==> src/rtl/timer.sv <==
//----------------------------------------------------------------------------
// Module  : timer
// Brief   : Free-running clock divider; one-clock carry pulse on each wrap.
// Revision: 1.0 - initial release
//----------------------------------------------------------------------------
`default_nettype none

module timer #(
  parameter logic [31:0] cycle = 32'd50_000_000
) (
  input  logic        clk,
  input  logic        rst,
  output logic        cy,
  output logic [31:0] cnt
);

  // A period of 0 behaves like 1: the counter never leaves zero.
  localparam logic [31:0] c_last = (cycle <= 32'd1) ? 32'd0 : (cycle - 32'd1);

  logic [31:0] r_cnt;
  logic        r_cy;

  always_ff @(posedge clk) begin
    if (rst) begin
      r_cnt <= 32'd0;
      r_cy  <= 1'b0;
    end else if (r_cnt == c_last) begin
      r_cnt <= 32'd0;
      r_cy  <= 1'b1;
    end else begin
      r_cnt <= r_cnt + 32'd1;
      r_cy  <= 1'b0;
    end
  end

  assign cnt = r_cnt;
  assign cy  = r_cy;

endmodule

`default_nettype wire

==> config.mk <==
export PLATFORM = asap7
export DESIGN_NAME = timer
export DESIGN_NICKNAME = d
export VERILOG_FILES = /design/src/rtl/timer.sv
export SDC_FILE = /design/constraint.sdc
export NUM_CORES = 1
export LEC_CHECK = 0
export BUFFER_PORTS_ARGS = -buffer_cell BUFx4_ASAP7_75t_R
export CAP_MARGIN = 0
export CORE_MARGIN = 0.75
export CORE_UTILIZATION = 55
export CORNER = BC
export DETAILED_ROUTE_END_ITERATION = 10
export GPL_TIMING_DRIVEN = 0
export HOLD_SLACK_MARGIN = 6.0
export MAX_ROUTING_LAYER = M5
export PLACE_DENSITY = 0.84
export SYNTH_ARGS = -nofsm -noshare
export SYNTH_HDL_FRONTEND = slang
export SYNTH_SLANG_ARGS = --single-unit
==> constraint.sdc <==
# times in ps, capacitances in fF
create_clock -name clk -period 320 [get_ports clk]
set_clock_uncertainty 5 [all_clocks]
set_input_delay 32 -clock clk [delete_from_list [all_inputs] [get_ports clk]]
set_output_delay 32 -clock clk [all_outputs]
set_load 0.5 [all_outputs]
==> asap7_excerpts/config.mk <==
# Excerpt of asap7/config.mk
# A value set with ?= is a default, which the design's own settings replace.
export DONT_USE_CELLS          = *x1p*_ASAP7* *xp*_ASAP7*
export DONT_USE_CELLS          += SDF* ICG*
export MIN_ROUTING_LAYER       ?= M2
export MIN_CLK_ROUTING_LAYER   ?= M4
export MAX_ROUTING_LAYER       ?= M7
==> asap7_excerpts/tech.lef <==
# Excerpt of asap7/lef/asap7_tech_1x_201209.lef
LAYER M2
  TYPE ROUTING ;
  DIRECTION HORIZONTAL ;
  WIDTH 0.018 ;
  PITCH 0.045 0.036 ;
END M2
LAYER M3
  TYPE ROUTING ;
  DIRECTION VERTICAL ;
  PITCH 0.036 ;
  WIDTH 0.018 ;
END M3
LAYER M4
  TYPE ROUTING ;
  DIRECTION HORIZONTAL ;
  PITCH 0.048 ;
  WIDTH 0.024 ;
END M4
LAYER M5
  TYPE ROUTING ;
  DIRECTION VERTICAL ;
  PITCH 0.048 ;
  WIDTH 0.024 ;
END M5
LAYER M6
  TYPE ROUTING ;
  DIRECTION HORIZONTAL ;
  PITCH 0.064 ;
  WIDTH 0.032 ;
END M6
LAYER M7
  TYPE ROUTING ;
  DIRECTION VERTICAL ;
  PITCH 0.064 ;
  WIDTH 0.032 ;
  TYPE ROUTING ;
  DIRECTION VERTICAL ;
END M7
# Excerpt of asap7/lef/asap7sc7p5t_28_R_1x_220121a.lef
SITE asap7sc7p5t
  CLASS CORE ;
  SIZE 0.054 BY 0.270 ;
END asap7sc7p5t
==> asap7_excerpts/setRC.tcl <==
# Excerpt of asap7/setRC.tcl
# Resistance in kohm and capacitance in fF, per um of wire. Final timing uses extracted values instead.
set_layer_rc -layer M2 -resistance 4.62311E-02 -capacitance 1.84542E-01
set_layer_rc -layer M3 -resistance 3.63251E-02 -capacitance 1.53955E-01
set_layer_rc -layer M4 -resistance 2.03083E-02 -capacitance 1.89434E-01
set_layer_rc -layer M5 -resistance 1.93005E-02 -capacitance 1.71593E-01
set_layer_rc -layer M6 -resistance 1.18619E-02 -capacitance 1.76146E-01
set_layer_rc -layer M7 -resistance 1.25311E-02 -capacitance 1.47030E-01
set_wire_rc -signal -resistance 3.23151E-02 -capacitance 1.73323E-01
set_wire_rc -clock -resistance 5.13971E-02 -capacitance 1.44549E-01
==> asap7_excerpts/cells.lib <==
/* Excerpt of the cell library that the flow read, with its values unchanged. It holds, for a
   selection of cell families, the type with the most total area after synthesis of the first run.
   It also covers part of the worst setup path after synthesis of the first run. Delay tables are
   given for some arcs of that path, cut to the rows and columns near its slews and loads. Units and
   nominal conditions, the same in each file, are given once. Other cells, attributes and tables are
   omitted. */
/* asap7/lib/NLDM/asap7sc7p5t_INVBUF_RVT_FF_nldm_220122.lib.gz */
library (asap7sc7p5t_INVBUF_RVT_FF_nldm_211120) {
  delay_model : table_lookup;
  capacitive_load_unit (1,ff);
  leakage_power_unit : "1pW";
  time_unit : "1ps";
  voltage_unit : "1V";
  input_threshold_pct_fall : 50;
  input_threshold_pct_rise : 50;
  nom_temperature : 0;
  nom_voltage : 0.77;
  output_threshold_pct_fall : 50;
  output_threshold_pct_rise : 50;
  slew_lower_threshold_pct_fall : 10;
  slew_lower_threshold_pct_rise : 10;
  slew_upper_threshold_pct_fall : 90;
  slew_upper_threshold_pct_rise : 90;
  operating_conditions (PVT_0P77V_0C) {
    process : 1;
    temperature : 0;
    voltage : 0.77;
  }
  lu_table_template (delay_template_7x7_x1) {
    variable_1 : input_net_transition;
    variable_2 : total_output_net_capacitance;
  }
  cell (BUFx3_ASAP7_75t_R) {
    area : 0.08748;
    pin (Y) {
      direction : output;
      function : "A";
      timing () {
        related_pin : "A";
        timing_sense : positive_unate;
        timing_type : combinational;
        cell_fall (delay_template_7x7_x1) {
          index_1 ("5, 10, 20");
          index_2 ("2.88, 5.76, 11.52");
          values ( \
            "13.7857, 16.5021, 21.2998", \
            "15.4008, 18.1104, 22.91", \
            "18.4813, 21.196, 26.0084" \
          );
        }
      }
    }
    pin (A) {
      direction : input;
      capacitance : 0.693513;
    }
  }
  cell (INVx1_ASAP7_75t_R) {
    area : 0.04374;
    leakage_power () {
      value : 32.6162;
    }
    pin (Y) {
      direction : output;
      function : "!A";
    }
    pin (A) {
      direction : input;
      capacitance : 0.683716;
    }
  }
}
/* asap7/lib/NLDM/asap7sc7p5t_SIMPLE_RVT_FF_nldm_211120.lib.gz */
library (asap7sc7p5t_SIMPLE_RVT_FF_nldm_250407) {
  lu_table_template (delay_template_7x7) {
    variable_1 : input_net_transition;
    variable_2 : total_output_net_capacitance;
  }
  cell (AND2x4_ASAP7_75t_R) {
    area : 0.1458;
    pin (Y) {
      direction : output;
      function : "(A * B)";
      timing () {
        related_pin : "B";
        timing_sense : positive_unate;
        timing_type : combinational;
        cell_rise (delay_template_7x7) {
          index_1 ("5, 10");
          index_2 ("2.88, 5.76, 11.52");
          values ( \
            "14.0492, 16.5452, 20.8609", \
            "15.5063, 17.9984, 22.314" \
          );
        }
      }
    }
    pin (A) {
      direction : input;
      capacitance : 1.12829;
    }
    pin (B) {
      direction : input;
      capacitance : 1.0873;
    }
  }
  cell (OR4x1_ASAP7_75t_R) {
    area : 0.10206;
    cell_leakage_power : 68.2901;
    leakage_power () {
      value : 68.2901;
    }
    pin (Y) {
      direction : output;
      function : "(A) + (B) + (C) + (D)";
      timing () {
        related_pin : "D";
        timing_sense : positive_unate;
        timing_type : combinational;
        cell_fall (delay_template_7x7) {
          index_1 ("5, 10, 20");
          index_2 ("0.72, 1.44, 2.88");
          values ( \
            "25.4774, 28.3551, 33.0621", \
            "26.2724, 29.148, 33.85", \
            "27.7786, 30.6621, 35.3639" \
          );
        }
      }
    }
    pin (A) {
      direction : input;
      capacitance : 0.65693;
    }
    pin (B) {
      direction : input;
      capacitance : 0.613645;
    }
    pin (C) {
      direction : input;
      capacitance : 0.612334;
    }
    pin (D) {
      direction : input;
      capacitance : 0.630443;
    }
  }
  cell (OR4x2_ASAP7_75t_R) {
    area : 0.11664;
    pin (Y) {
      direction : output;
      function : "(A) + (B) + (C) + (D)";
      timing () {
        related_pin : "A";
        timing_sense : positive_unate;
        timing_type : combinational;
        cell_fall (delay_template_7x7) {
          index_1 ("20, 40, 80");
          index_2 ("2.88, 5.76");
          values ( \
            "34.8224, 40.0703", \
            "40.4556, 45.665", \
            "49.3401, 54.6352" \
          );
        }
      }
    }
    pin (A) {
      direction : input;
      capacitance : 0.656953;
    }
    pin (B) {
      direction : input;
      capacitance : 0.61397;
    }
    pin (C) {
      direction : input;
      capacitance : 0.611683;
    }
    pin (D) {
      direction : input;
      capacitance : 0.629715;
    }
  }
  cell (XNOR2x2_ASAP7_75t_R) {
    area : 0.16038;
    pin (Y) {
      direction : output;
      function : "(A * B) + (!A * !B)";
      timing () {
        related_pin : "B";
        timing_sense : non_unate;
        timing_type : combinational;
        cell_rise (delay_template_7x7) {
          index_1 ("10, 20, 40");
          index_2 ("1.44, 2.88");
          values ( \
            "21.748, 24.0141", \
            "24.3823, 26.647", \
            "27.984, 30.251" \
          );
        }
      }
    }
    pin (A) {
      direction : input;
      capacitance : 1.08224;
    }
    pin (B) {
      direction : input;
      capacitance : 1.01434;
    }
  }
}
/* asap7/lib/NLDM/asap7sc7p5t_SEQ_RVT_FF_nldm_220123.lib */
library (asap7sc7p5t_SEQ_RVT_FF_nldm_220123) {
  lu_table_template (delay_template_7x7) {
    variable_1 : input_net_transition;
    variable_2 : total_output_net_capacitance;
  }
  cell (DFFHQNx1_ASAP7_75t_R) {
    area : 0.2916;
    leakage_power () {
      value : 150.698;
    }
    pin (QN) {
      direction : output;
      function : "IQN";
      timing () {
        related_pin : "CLK";
        timing_sense : non_unate;
        timing_type : rising_edge;
        cell_fall (delay_template_7x7) {
          index_1 ("5, 10, 20");
          index_2 ("2.88, 5.76");
          values ( \
            "41.5655, 50.4255", \
            "43.095, 51.954", \
            "45.8049, 54.6668" \
          );
        }
      }
    }
    pin (CLK) {
      direction : input;
      capacitance : 0.52201;
    }
    pin (D) {
      direction : input;
      capacitance : 0.62135;
    }
    ff (IQN,IQNN) {
      clocked_on : "CLK";
      next_state : "!D";
    }
  }
}
Word level (Yosys, flattened, before mapping)
Cells that the tools add are included.
Widths: inputs -> output; s select.
{ "totals": {"regBits": 33, "input_bits": 2, "out_inout_bits": 33, "wordCells": 6} }
{ "classes": {"add_sub_neg": 1, "n_eq_ne": 1, "n_mux": 1, "n_reduce_logical": 1} }
{ "op_table": {"columns": ["operator", "count"], "rows": [
  ["$add 32x1->32 const B", 1],
  ["$eq 32x26->1 const B", 1],
  ["$reduce_or 2->1", 1],
  ["$mux 1", 1]
]} }

Depth between registers and ports, before layout
Gate-level depths: netlist of the first run.
{ "depth": {"ltp_word": 2, "ltp_mapped": 7, "mapped_depth_nobuf": 5} }

Worst setup path after synthesis of the first run
Ideal clock, no wire load.
{ "synth_timing": {"path_kind": "reg-to-reg", "startpoint": "reg r_cnt[0], in the netlist cnt[0]", "endpoint": "reg r_cnt[18], in the netlist cnt[18]", "setup_ps": 14.9, "t_arrival_ps": 198.9, "t_required_ps": 300.1, "path_slack_ps": 101.2, "path_stages_with_launch": 7, "n_path_buf": 1, "path_cell_list": "DFFHQNx1 OR4x2 OR3x1 BUFx3 OR4x1 XNOR2x2 AND2x4"} }
{ "synth_via": {"elab_chain_cells": 2, "word_cells_on_any_way": 3, "classes_between": "1 x add/sub; 1 x eq/ne; 1 x reduce/logical"} }
{ "synth_lines": {"columns": ["element", "line", "source"], "rows": [
  ["start: declaration", "20", "logic [31:0] r_cnt;"],
  ["start signal: assignment", "31", "r_cnt <= r_cnt + 32'd1;"],
  ["branches (longest 2 deep; another with $add 32x1->32)", null, null]
]} }
Several ways; the timed one is not identified.
A chain may end at the register's enable or synchronous reset.

Worst setup path after layout of the first run
Same ends and word-level chain as after synthesis.

Use of the excerpt's cells after synthesis of the first run
{ "synth_cell_usage": {"columns": ["cell", "count", "total_area_um2"], "rows": [
  ["DFFHQNx1", 33, 9.623],
  ["INVx1", 34, 1.487],
  ["OR4x1", 14, 1.429],
  ["AND2x4", 7, 1.021],
  ["XNOR2x2", 5, 0.802],
  ["OR4x2", 1, 0.117],
  ["BUFx3", 1, 0.087],
  ["other types (16)", 85, 8.427],
  ["total", 180, 22.993]
]} }

Worst setup path after synthesis of the first run, arc by arc
Ideal clock, no wire load.
{ "synth_path_start": {"path_kind": "reg-to-reg", "launch_clock_arrival_ps": 0.0} }
{ "synth_arcs": {"columns": ["cell", "pins", "edge_in_out", "in_slew_ps", "load_cap_fF", "cell_delay_ps"], "rows": [
  ["DFFHQNx1", "CLK to QN", "rise to fall", 0.0, 4.09, 43.8],
  ["OR4x2", "A to Y", "fall to fall", 30.4, 4.81, 41.3],
  ["OR3x1", "A to Y", "fall to fall", 21.0, 1.31, 24.4],
  ["BUFx3", "A to Y", "fall to fall", 11.6, 6.51, 19.2],
  ["OR4x1", "D to Y", "fall to fall", 14.0, 2.60, 33.5],
  ["XNOR2x2", "B to Y", "fall to rise", 19.8, 1.09, 23.8],
  ["AND2x4", "B to Y", "rise to rise", 8.0, 0.62, 13.0]
]} }
{ "synth_path_end": {"t_arrival_ps": 198.9, "t_required_ps": 300.1, "path_slack_ps": 101.2} }

==> metrics.md, run 1 <==
| Metric | Value |
|---|---|
| Max-Cap Viols | 0 |
| Setup TNS | 0 ps |
| Via Count | 1,624 |
| Cells after Synth | 180 |
| R2r setup slk | 93 ps |
| Final slew viol count | 0 |
| FF-to-FF path depth | 6 |
| Top-count cell post-synth | INVx1 |
| Post_cts resized | 0 |
| Fin area | 28.4 sq um |
| Main flop type after synthesis | DFFHQNx1 |
| Reg2reg end | cnt[18] |
| Total track usage | 0.111 |
| Async set or reset register ratio after synthesis | 0 |
| I/O Buffers | 34 |
| FP Rows | 23 |
| Crit path largest cell delay | 51 ps |
| Arrival time worst endpoint | 252 ps |
| Post-DP Area | 27.8 sq um |
| Worst reg2reg startpoint | cnt[0] |
| Cells on Worst Hold Path | 3 |
| CORE AREA | 39.9 sq um |
| Slowest cell on the critical path | DFFHQNx1 |
| Crit start category | flip-flop |
| Starting Density | 0.576 |
| Setup Buffers After CTS | 0 |
| Largest net degree at the start of global routing | 11 |
| Clock transition at the registers of the reported paths | approximately 21 ps |
| Hold Crit Start | rst |
| Die Footprint | 63.4 sq um |
| Gpl congestion | between 0.5 and 0.6 |
| RSZ-0062 raised after global routing | false |
| Min Tclk post-route | 227 ps |
| Ports | 35 |
| Vias in the first global route | 1,545 |
| Pre-Repair DR Iteration Count | 2 |
| Synth cell count leaders | 34 x INVx1, 33 x DFFHQNx1, 16 x AND3x1 |
| TritonCTS clock tree | done |
| Gate family responsible for the most delay along the worst path | simple AND/OR/NAND/NOR gates |
| Post-synthesis sequential area ratio | 0.419 |
| Htree depth | 2 |
| WL/cell | 1.49 microns |
| Ratio of cells with drive above 1 in the final layout | 0.360 |
| Syn nets | 182 |
| Area leader, netlist | DFFHQNx1 |
| First-pass GRT wire length | 657 microns |
| CP Class | reg2reg |
| Routed wl M3 | 193 microns |
| ANT nets after route | 0 |
| Routed length on M4 | 34 microns |
| Area contributors post-synth | DFFHQNx1 42%, INVx1 6.5%, OR4x1 6.2% |
| PwrDens | 8890 mW/mm^2 |
| Fin crit share | 0.709 |
| Post-DP HPWL | 305 microns |
| Final setup violation count | 0 |
| Max_slew headroom | 0.869 |
| Slew @ Worst Pin | 42.1 ps |
| Yosys cell types | 23 |
| Die Wd | 7.97 microns |
| Final #Nets | around 220 |
| Height of the die | 7.97 microns |
| # diodes | 0 |
| Fmax achieved | 4410 MHz |
| M2 WL | 154 microns |
| Mean post-synth cell area | 0.128 sq um |
| Ys Warns | 1 |
| P&R area growth vs syn | 23.7% |
| Pleak | 18.7 nW |
| Gr ovfl total | 0 |
| DRC | 0 |
| Final number of hold-violating endpoints | 0 |
| Outcome | finished clean |
| Total Power | 253 uW |
| Mapped Area | ~23 sq um |
| Top-area cell type share of the netlist area | 0.419 |
| Seq cells post-synth | 33 |
| Clk Latency, worst-skew pair | roughly 37 ps |
| DRT iter0 DRCs | 12 |
| Final WL | 398 microns |
| Clock sinks | 33 |
| Worst path cell trace | OR4x2 -> OR3x1 -> BUFx3 -> OR4x1 -> XNOR2x2 -> AND2x4 |
| CTS Buf Count | 5 |
| Clock Path Buffers | 2 |
| Endpoint, Worst Hold | cy |
| Max FO, Critical Path | 10 |
| CP Data Required Time | about 340 ps |
| Worst Hold Class | in2reg |
| Root Driver | BUFx2 |
| Buf/Inv on CP | 1 |
| DR vias/cell | 6.06 |
| CP endpoint kind | flip-flop |
| Max VDD drop | 2.73 mV |
-- registers in the layout, indices dropped and copies added, names as in the netlist --
| signal | cells |
|---|---|
| cnt | 32 |
| cy | 1 |
-- cell families after synthesis --
group / share of synthesized area
and+or+nand+nor: 0.353
buffers and inverters: 0.0926
DFF: 0.419
AOI/OAI and AO/OA: 0.0945
xor gates and xnor gates: 0.0419
-- worst max-delay path by stage --
stage | from | end | cells after the start
after floorplan | cnt[0] | cnt[18] | 6
after global placement | cnt[0] | cnt[21] | 6
after detailed placement | cnt[0] | cnt[21] | 6
after CTS | cnt[0] | cnt[18] | 6
after global routing | cnt[0] | cnt[26] | 6
final | cnt[0] | cnt[18] | 6
-- placed cells by master, fill, tap and decap left out --
master / count
INVx1: 34
BUFx4: 34
DFFHQNx1: 33
AND3x1: 16
NAND2x1: 15
OR4x1: 14
OR3x1: 13
OAI21x1: 11
OR2x2: 9
BUFx2: 9
AND2x4: 7
OA211x2: 6
XNOR2x2: 5
AND3x2: 3
OR5x1: 2
AND4x1: 2
OR4x2: 1
OA21x2: 1
BUFx6f: 1
BUFx12f: 1
BUFx3: 1
AO21x1: 1
XOR2x2: 1
NOR3x1: 1
BUFx4f: 1
-- per-stage QoR --
stage | instances | setup slack, ps | hold slack [ps] | utilization
2_1_floorplan | 180 | 101 | 23.0 | -
3_3_place_gp | 260 | 91.5 | 40.8 | 0.697
3_5_place_dp | 260 | 90.8 | 40.8 | 0.697
4_1_cts | 268 | 94.0 | 10.2 | 0.712
5_1_grt | 268 | 87.3 | 8.98 | 0.712
6_report | 268 | 93.0 | 11.4 | 0.712
-- worst min-delay path, stage by stage --
cell and delay [ps]:
BUFx2 10, BUFx4 17, NOR3x1 7
-- cell type report --
type	instances	area [sq um]
fill	210	11.5
multi-input combinational	108	11.2
sequential	33	9.62
timing repair buffer	35	3.54
inverter	34	1.49
tap	46	1.34
buffer	5	0.642
clock buffer	7	0.554
-- power by group --
group | total [mW] | switching (mW) | internal [mW]
Sequential | 0.157 | 0.00145 | 0.156
Clock | 0.0825 | 0.0500 | 0.0325
Combinational | 0.0129 | 0.00525 | 0.00763
Total | 0.253 | 0.0567 | 0.196
-- metal layers --
metal	part of all wire	track usage	up-vias
M1	-	-	681
M2	0.39	0.175	842
M3	0.48	0.164	74
M4	0.085	0.0448	27
M5	0.040	0.0334	0
M6	0	-	0
M7	0	-	-
-- repair_timing --
item                                   CTS  global route
endpoints found under the hold margin    1             0
hold buffers                             1             0
setup endpoints to repair                0             0
(Power assumes the default switching activity.)
==> run 2: changes to the inputs <==
--- a/config.mk
+++ b/config.mk
@@ -5,6 +5,7 @@
 export SDC_FILE = /design/constraint.sdc
 export NUM_CORES = 1
 export LEC_CHECK = 0
+export ABC_AREA = 1
 export BUFFER_PORTS_ARGS = -buffer_cell BUFx4_ASAP7_75t_R
 export CAP_MARGIN = 0
 export CORE_MARGIN = 0.75
@@ -14,7 +15,7 @@
 export GPL_TIMING_DRIVEN = 0
 export HOLD_SLACK_MARGIN = 6.0
 export MAX_ROUTING_LAYER = M5
-export PLACE_DENSITY = 0.84
+export PLACE_DENSITY = 0.82
 export SYNTH_ARGS = -nofsm -noshare
 export SYNTH_HDL_FRONTEND = slang
 export SYNTH_SLANG_ARGS = --single-unit
==> constraint.sdc (replaced) <==
# times in ps, capacitances in fF
create_clock -name clk -period 233 [get_ports clk]
set_clock_uncertainty 5 [all_clocks]
set_input_delay 23.3 -clock clk [delete_from_list [all_inputs] [get_ports clk]]
set_output_delay 23.3 -clock clk [all_outputs]
set_load 0.5 [all_outputs]
==> run 2 against run 1 <==
Effect of this change:
- die area increased by 37%
- flip-flop and latch count stayed put
- non-clock buffer count up 2
- sequential share of layout area is 9.6 points lower
- combinational power rose by 51%
- design area increased by 40%
- register-to-register slack worse by 60 ps
- highest routed layer unchanged
==> metrics.md, run 2 <==
| Metric | Value |
|---|---|
| Outcome | finished clean (unchanged) |
| Vias in the first global route | 2,210 (was 1,545) |
| Seq cells post-synth | 33 (unchanged) |
| M2 WL | 220 microns (was 154 microns) |
| Max FFs per register | 32 (unchanged) |
| Final number of hold-violating endpoints | 0 (unchanged) |
| Via Count | 2,231 (was 1,624) |
| Dpl cells | 385 (was 260) |
| Ratio of cells with drive above 1 in the final layout | 0.245 (was 0.360) |
| Non-filler cells, final | 395 (was 268) |
| Yosys cell types | 22 (was 23) |
| Clock transition at the registers of the reported paths | 24 ps (was 21 ps) |
| Largest net degree at the start of global routing | 11 (unchanged) |
| RSZ-0062 raised after global routing | false (unchanged) |
| ANT nets after route | 0 (unchanged) |
| Max-Cap Viols | 0 (unchanged) |
| Top-count cell post-synth | NOR2x1 (was INVx1) |
| Max FO, Critical Path | 10 (unchanged) |
| DRC | 0 (unchanged) |
| CP endpoint kind | flip-flop (unchanged) |
| Height of the die | 9.32 microns (was 7.97 microns) |
| Worst Hold Class | in2reg (unchanged) |
| Total track usage | 0.112 (was 0.111) |
| Max_slew headroom | 0.834 (was 0.869) |
| Synth cell count leaders | 84 x NOR2x1, 63 x NAND2x1, 40 x INVx1 (was 34 x INVx1, 33 x DFFHQNx1, 16 x AND3x1) |
| DR vias/cell | 5.65 (was 6.06) |
| Pleak | 24.3 nW (was 18.7 nW) |
| CP Class | reg2reg (unchanged) |
| Fin util | 0.675 (was 0.712) |
| Setup TNS | 0 ps (unchanged) |
| Final #Nets | 340 (was 224) |
| Commonest non-fill, non-tap cell in the layout | NOR2x1 |
| Fin area | 39.7 sq um (was 28.4 sq um) |
| Setup WS pre-CTS | 32.7 ps (was 90.8 ps) |
| Routed length on M4 | 37 microns (was 34 microns) |
| Post-synthesis sequential area ratio | 0.286 (was 0.419) |
| Slew @ Worst Pin | 53.1 ps (was 42.1 ps) |
| Clock Path Buffers | 2 (unchanged) |
| DRT iter0 DRCs | 12 (unchanged) |
| Main flop type after synthesis | DFFHQNx1 (unchanged) |
| Hold slack | 17.1 ps (was 11.4 ps) |
| Arrival time worst endpoint | 224 ps (was 252 ps) |
| Min Tclk post-route | 200 ps (was 227 ps) |
| Cells after Synth | 295 (was 180) |
| Crit start category | flip-flop (unchanged) |
| Gr ovfl total | 0 (unchanged) |
| Area contributors post-synth | DFFHQNx1 29%, NOR2x1 22%, NAND2x1 16% (was DFFHQNx1 42%, INVx1 6.5%, OR4x1 6.2%) |
| Setup Buffers After CTS | 0 (unchanged) |
| FP Rows | 28 (was 23) |
| Gpl congestion | 0.626 (was 0.583) |
| Syn nets | 297 (was 182) |
| Fmax achieved | 5010 MHz (was 4410 MHz) |
| TritonCTS clock tree | done (unchanged) |
| Ports | 35 (unchanged) |
| Fin crit share | 0.857 (was 0.709) |
| Final slew viol count | 0 (unchanged) |
| Starting Density | 0.572 (was 0.576) |
| WL/cell | 1.42 microns (was 1.49 microns) |
| I/O Buffers | 34 (unchanged) |
| Final WL | 560 microns (was 398 microns) |
| Final setup violation count | 0 (unchanged) |
| Ys Warns | 1 (unchanged) |
| PwrDens | 9860 mW/mm^2 (was 8890 mW/mm^2) |
| Post-DP HPWL | 463 microns (was 305 microns) |
| Die Wd | 9.32 microns (was 7.97 microns) |
| First-pass GRT wire length | 954 microns (was 657 microns) |
| Clk Latency, worst-skew pair | 38 ps (was 37 ps) |
| P&R area growth vs syn | 18.1% (was 23.7%) |
| Routed wl M3 | 284 microns (was 193 microns) |
| Mean post-synth cell area | 0.114 sq um (was 0.128 sq um) |
| Post-DP Area | 38.7 sq um (was 27.8 sq um) |
| Die Footprint | 86.8 sq um (was 63.4 sq um) |
| Htree depth | 2 (unchanged) |
| CORE AREA | 58.8 sq um (was 39.9 sq um) |
| Root Driver | BUFx2 (unchanged) |
| Area leader, netlist | DFFHQNx1 (unchanged) |
| Total Power | 391 uW (was 253 uW) |
| Filler Cells Inserted | 348 (was 210) |
| Async set or reset register ratio after synthesis | 0 (unchanged) |
| CTS Buf Count | 5 (unchanged) |
| Clock sinks | 33 (unchanged) |
| Max VDD drop | 2.38 mV (was 2.73 mV) |
| Commonest cells after routing, fill and taps aside | 84 x NOR2x1, 63 x NAND2x1, 40 x INVx1 (was 34 x INVx1, 34 x BUFx4, 33 x DFFHQNx1) |
| PnR worst setup slack | 33.4 ps (was 93.0 ps) |
| Mapped Area | 33.6 sq um (was 23.0 sq um) |
| CP Data Required Time | 258 ps (was 345 ps) |
| # diodes | 0 (unchanged) |
| Pre-Repair DR Iteration Count | 2 (unchanged) |
| Top-area cell type share of the netlist area | 0.286 (was 0.419) |
==> run 2: area by class of cell <==
class	instances	area, sq um	area share
Buffer	6	0.656	0.0165
Clock buffer	8	0.831	0.0209
Inverter	42	1.88	0.0474
Multi-Input combinational cell	214	21.4	0.540
Sequential cell	33	9.62	0.242
Tap cell	56	1.63	0.0411
Timing Repair Buffer	36	3.62	0.0911
==> run 2: final timing paths <==
path                              start  endpoint  slack [ps]  cells after the start
worst max register to register  cnt[21]    cnt[0]          33                      7
worst min-delay path                rst        cy          17                      4
worst max-delay path            cnt[21]    cnt[0]          33                      7
worst min register to register  cnt[23]   cnt[23]          49                      2
==> run 2: timing repair <==
| item | in CTS | in global routing |
|---|---|---|
| hold buffers | 2 | 0 |
| endpoints found under the hold margin | 1 | 0 |
| setup endpoints to repair | 0 | 0 |
| gates resized for setup | 0 | 0 |
==> run 2: critical path: stages, from the launching register on <==
cell and delay, ps:
DFFHQNx1 56, NOR2x1 18, NAND2x1 23, NOR2x1 15, NAND2x1 13, OAI21x1 20
BUFx4f 27, NOR2x1 10
==> run 2: routing by layer <==
layer,up-vias,share of wire,global-route usage
M4,21,0.066,0.0244
M2,1163,0.39,0.183
M3,87,0.51,0.180
M1,960,-,-
M6,0,0,-
M7,-,0,-
M5,0,0.029,0.0265
==> run 2: logic make-up (layout without fill, tap and decap cells) <==
logic type | count (synthesis) | count (layout) | synth area share
buffers and inverters | 48 | 92 | 0.0755
flip-flops | 33 | 33 | 0.286
AO/OA/AOI/OAI | 29 | 29 | 0.0998
AND/OR/NAND/NOR | 169 | 169 | 0.462
XOR/XNOR | 16 | 16 | 0.0764
==> run 2: power breakdown <==
| group | total [mW] | internal [mW] | switching (mW) |
|---|---|---|---|
| sequential | 0.216 | 0.214 | 0.00234 |
| combinational | 0.0195 | 0.00963 | 0.00983 |
| clock | 0.156 | 0.0783 | 0.0774 |
| total | 0.391 | 0.302 | 0.0895 |
==> run 3: changes to the inputs <==
--- a/config.mk
+++ b/config.mk
@@ -14,7 +14,6 @@
 export DETAILED_ROUTE_END_ITERATION = 10
 export GPL_TIMING_DRIVEN = 0
 export HOLD_SLACK_MARGIN = 6.0
-export MAX_ROUTING_LAYER = M5
 export PLACE_DENSITY = 0.82
 export SYNTH_ARGS = -nofsm -noshare
 export SYNTH_HDL_FRONTEND = slang
==> constraint.sdc (replaced) <==
# times in ps, capacitances in fF
create_clock -name clk -period 233 [get_ports clk]
set_clock_uncertainty 5 [all_clocks]
set_input_delay 34.95 -clock clk [delete_from_list [all_inputs] [get_ports clk]]
set_output_delay 34.95 -clock clk [all_outputs]
set_load 0.5 [all_outputs]
==> run 3 against run 2 <==
Effect of this change:
- final cell count is 0.25% lower
- via count is 0.72% lower
- setup slack worse by 0.094 ps
- sequential share of layout area hardly changed
- largest cell class unchanged
==> metrics.md, run 3 (synthesized netlist as in run 2, its figures left out) <==
| Metric | Value |
|---|---|
| Final slew viol count | 0 (unchanged) |
| Starting Density | 0.572 (unchanged) |
| Ratio of cells with drive above 1 in the final layout | 0.243 (was 0.245) |
| Post_cts resized | 0 (unchanged) |
| Total track usage | 0.0857 (was 0.112) |
| CP Class | reg2reg (unchanged) |
| Die Footprint | 86.8 sq um (unchanged) |
| Htree depth | 2 (unchanged) |
| Vias in the first global route | 2,213 (was 2,210) |
| Min Tclk post-route | 200 ps (about the same) |
| Gr ovfl total | 0 (unchanged) |
| Clk Latency, worst-skew pair | 38 ps (about the same) |
| Worst Setup SP | cnt[22] (was cnt[21]) |
| Routed wl M3 | 285 microns (was 284 microns) |
| TritonCTS clock tree | done (unchanged) |
| Setup TNS | 0 ps (unchanged) |
| WL/cell | 1.42 microns (about the same) |
| Post-DP HPWL | 463 microns (unchanged) |
| Root Driver | BUFx2 (unchanged) |
| Final #Nets | 339 (was 340) |
| R2r setup slk | 33 ps (about the same) |
| DR vias/cell | 5.62 (was 5.65) |
| Worst reg2reg startpoint | cnt[22] (was cnt[21]) |
| Gpl congestion | 0.553 (was 0.626) |
| Worst Hold Class | in2reg (unchanged) |
| DRT iter0 DRCs | 14 (was 12) |
| CTS Buf Count | 5 (unchanged) |
| Max FO, Critical Path | 10 (unchanged) |
| Outcome | finished clean (unchanged) |
| # hold bufs at CTS | 1 (was 2) |
| I/O Buffers | 34 (unchanged) |
| Final WL | 560 microns (unchanged) |
| Commonest cells after routing, fill and taps aside | 84 x NOR2x1, 63 x NAND2x1, 40 x INVx1 (unchanged) |
| Final number of hold-violating endpoints | 0 (unchanged) |
| PwrDens | 9870 mW/mm^2 (was 9860 mW/mm^2) |
| RSZ-0062 raised after global routing | false (unchanged) |
| CORE AREA | 58.8 sq um (unchanged) |
| Slew @ Worst Pin | 52.3 ps (was 53.1 ps) |
| Clock sinks | 33 (unchanged) |
| Arrival time worst endpoint | 225 ps (was 224 ps) |
| Max-Cap Viols | 0 (unchanged) |
| Pleak | 24.3 nW (about the same) |
| Routed length on M4 | 35 microns (was 37 microns) |
| M2 WL | 221 microns (was 220 microns) |
| Max FFs per register | 32 (unchanged) |
| Top Layer Used | M5 (unchanged) |
| First-pass GRT wire length | 954 microns (unchanged) |
| CP endpoint | cnt[0] (unchanged) |
| Fmax achieved | 5010 MHz (about the same) |
| Die Wd | 9.32 microns (unchanged) |
| Clock transition at the registers of the reported paths | 24 ps (about the same) |
| FP Rows | 28 (unchanged) |
| ANT nets after route | 0 (unchanged) |
| Clock Path Buffers | 2 (unchanged) |
| Max VDD drop | 2.38 mV (about the same) |
| P&R area growth vs syn | 17.9% (was 18.1%) |
| Reg2reg end | cnt[0] (unchanged) |
| CP Data Required Time | 258 ps (about the same) |
| Commonest non-fill, non-tap cell in the layout | NOR2x1 (unchanged) |
| Fin crit share | 0.857 (about the same) |
| Via Count | 2,215 (was 2,231) |
| Final setup violation count | 0 (unchanged) |
| Pre-Repair DR Iteration Count | 2 (unchanged) |
| DRC | 0 (unchanged) |
| Setup Buffers After CTS | 0 (unchanged) |
| # diodes | 0 (unchanged) |
| FF-to-FF path depth | 7 (unchanged) |
| Max_slew headroom | 0.836 (was 0.834) |
| CP endpoint kind | flip-flop (unchanged) |
| Height of the die | 9.32 microns (unchanged) |
| Crit start category | flip-flop (unchanged) |
| Ports | 35 (unchanged) |
| Total Power | 391 uW (about the same) |
| Largest net degree at the start of global routing | 11 (unchanged) |
==> run 3: power breakdown <==
part	switching, mW	leakage, nW	total (mW)	internal [mW]
Combinational	0.00978	18.2	0.0191	0.00935
Sequential	0.00235	5.43	0.216	0.214
Clock	0.0774	0.620	0.156	0.0783
==> run 3: worst max-delay path: stages (launching register included) <==
cell and delay, ps:
DFFHQNx1 55, NOR2x2 18, NAND2x1 24, NOR2x1 15, NAND2x1 12, OAI21x1 20, BUFx4f 27, NOR2x1 10
==> run 3: metal layers <==
| metal | up-vias | GRT usage |
|---|---|---|
| M3 | 81 | 0.180 |
| M2 | 1155 | 0.182 |
| M4 | 21 | 0.0263 |
| M5 | 0 | 0.0270 |
| M7 | - | 0 |
| M6 | 0 | 0 |
| M1 | 958 | - |
==> run 3: worst min-delay path by stage <==
stage | from | end | slack, ps | cells after the start
CTS | rst | cy | 16 | 3
floorplan | rst | cy | 29 | 1
detailed placement | rst | cy | 48 | 2
finish | rst | cy | 17 | 3
global placement | cnt[23] | cnt[23] | 48 | 2
global route | rst | cy | 15 | 3
==> run 3: metrics by stage <==
step	utilization	hold WS, ps	area, sq um	worst slack [ps]	instances
floorplan	-	28.9	33.6	48.3	295
global placement	0.658	47.6	38.7	33.8	385
detailed placement	0.658	47.7	38.7	32.8	385
CTS	0.674	15.9	39.6	33.5	394
global route	0.674	14.8	39.6	24.8	394
finish	0.674	16.7	39.6	33.3	394
==> run 3: layout make-up <==
cell class	instances	area [sq um]
Fill cell	348	19.2
Timing Repair Buffer	35	3.54
Multi-Input combinational cell	214	21.4
Tap cell	56	1.63
Sequential cell	33	9.62
Buffer	6	0.656
Inverter	42	1.88
Clock buffer	8	0.831
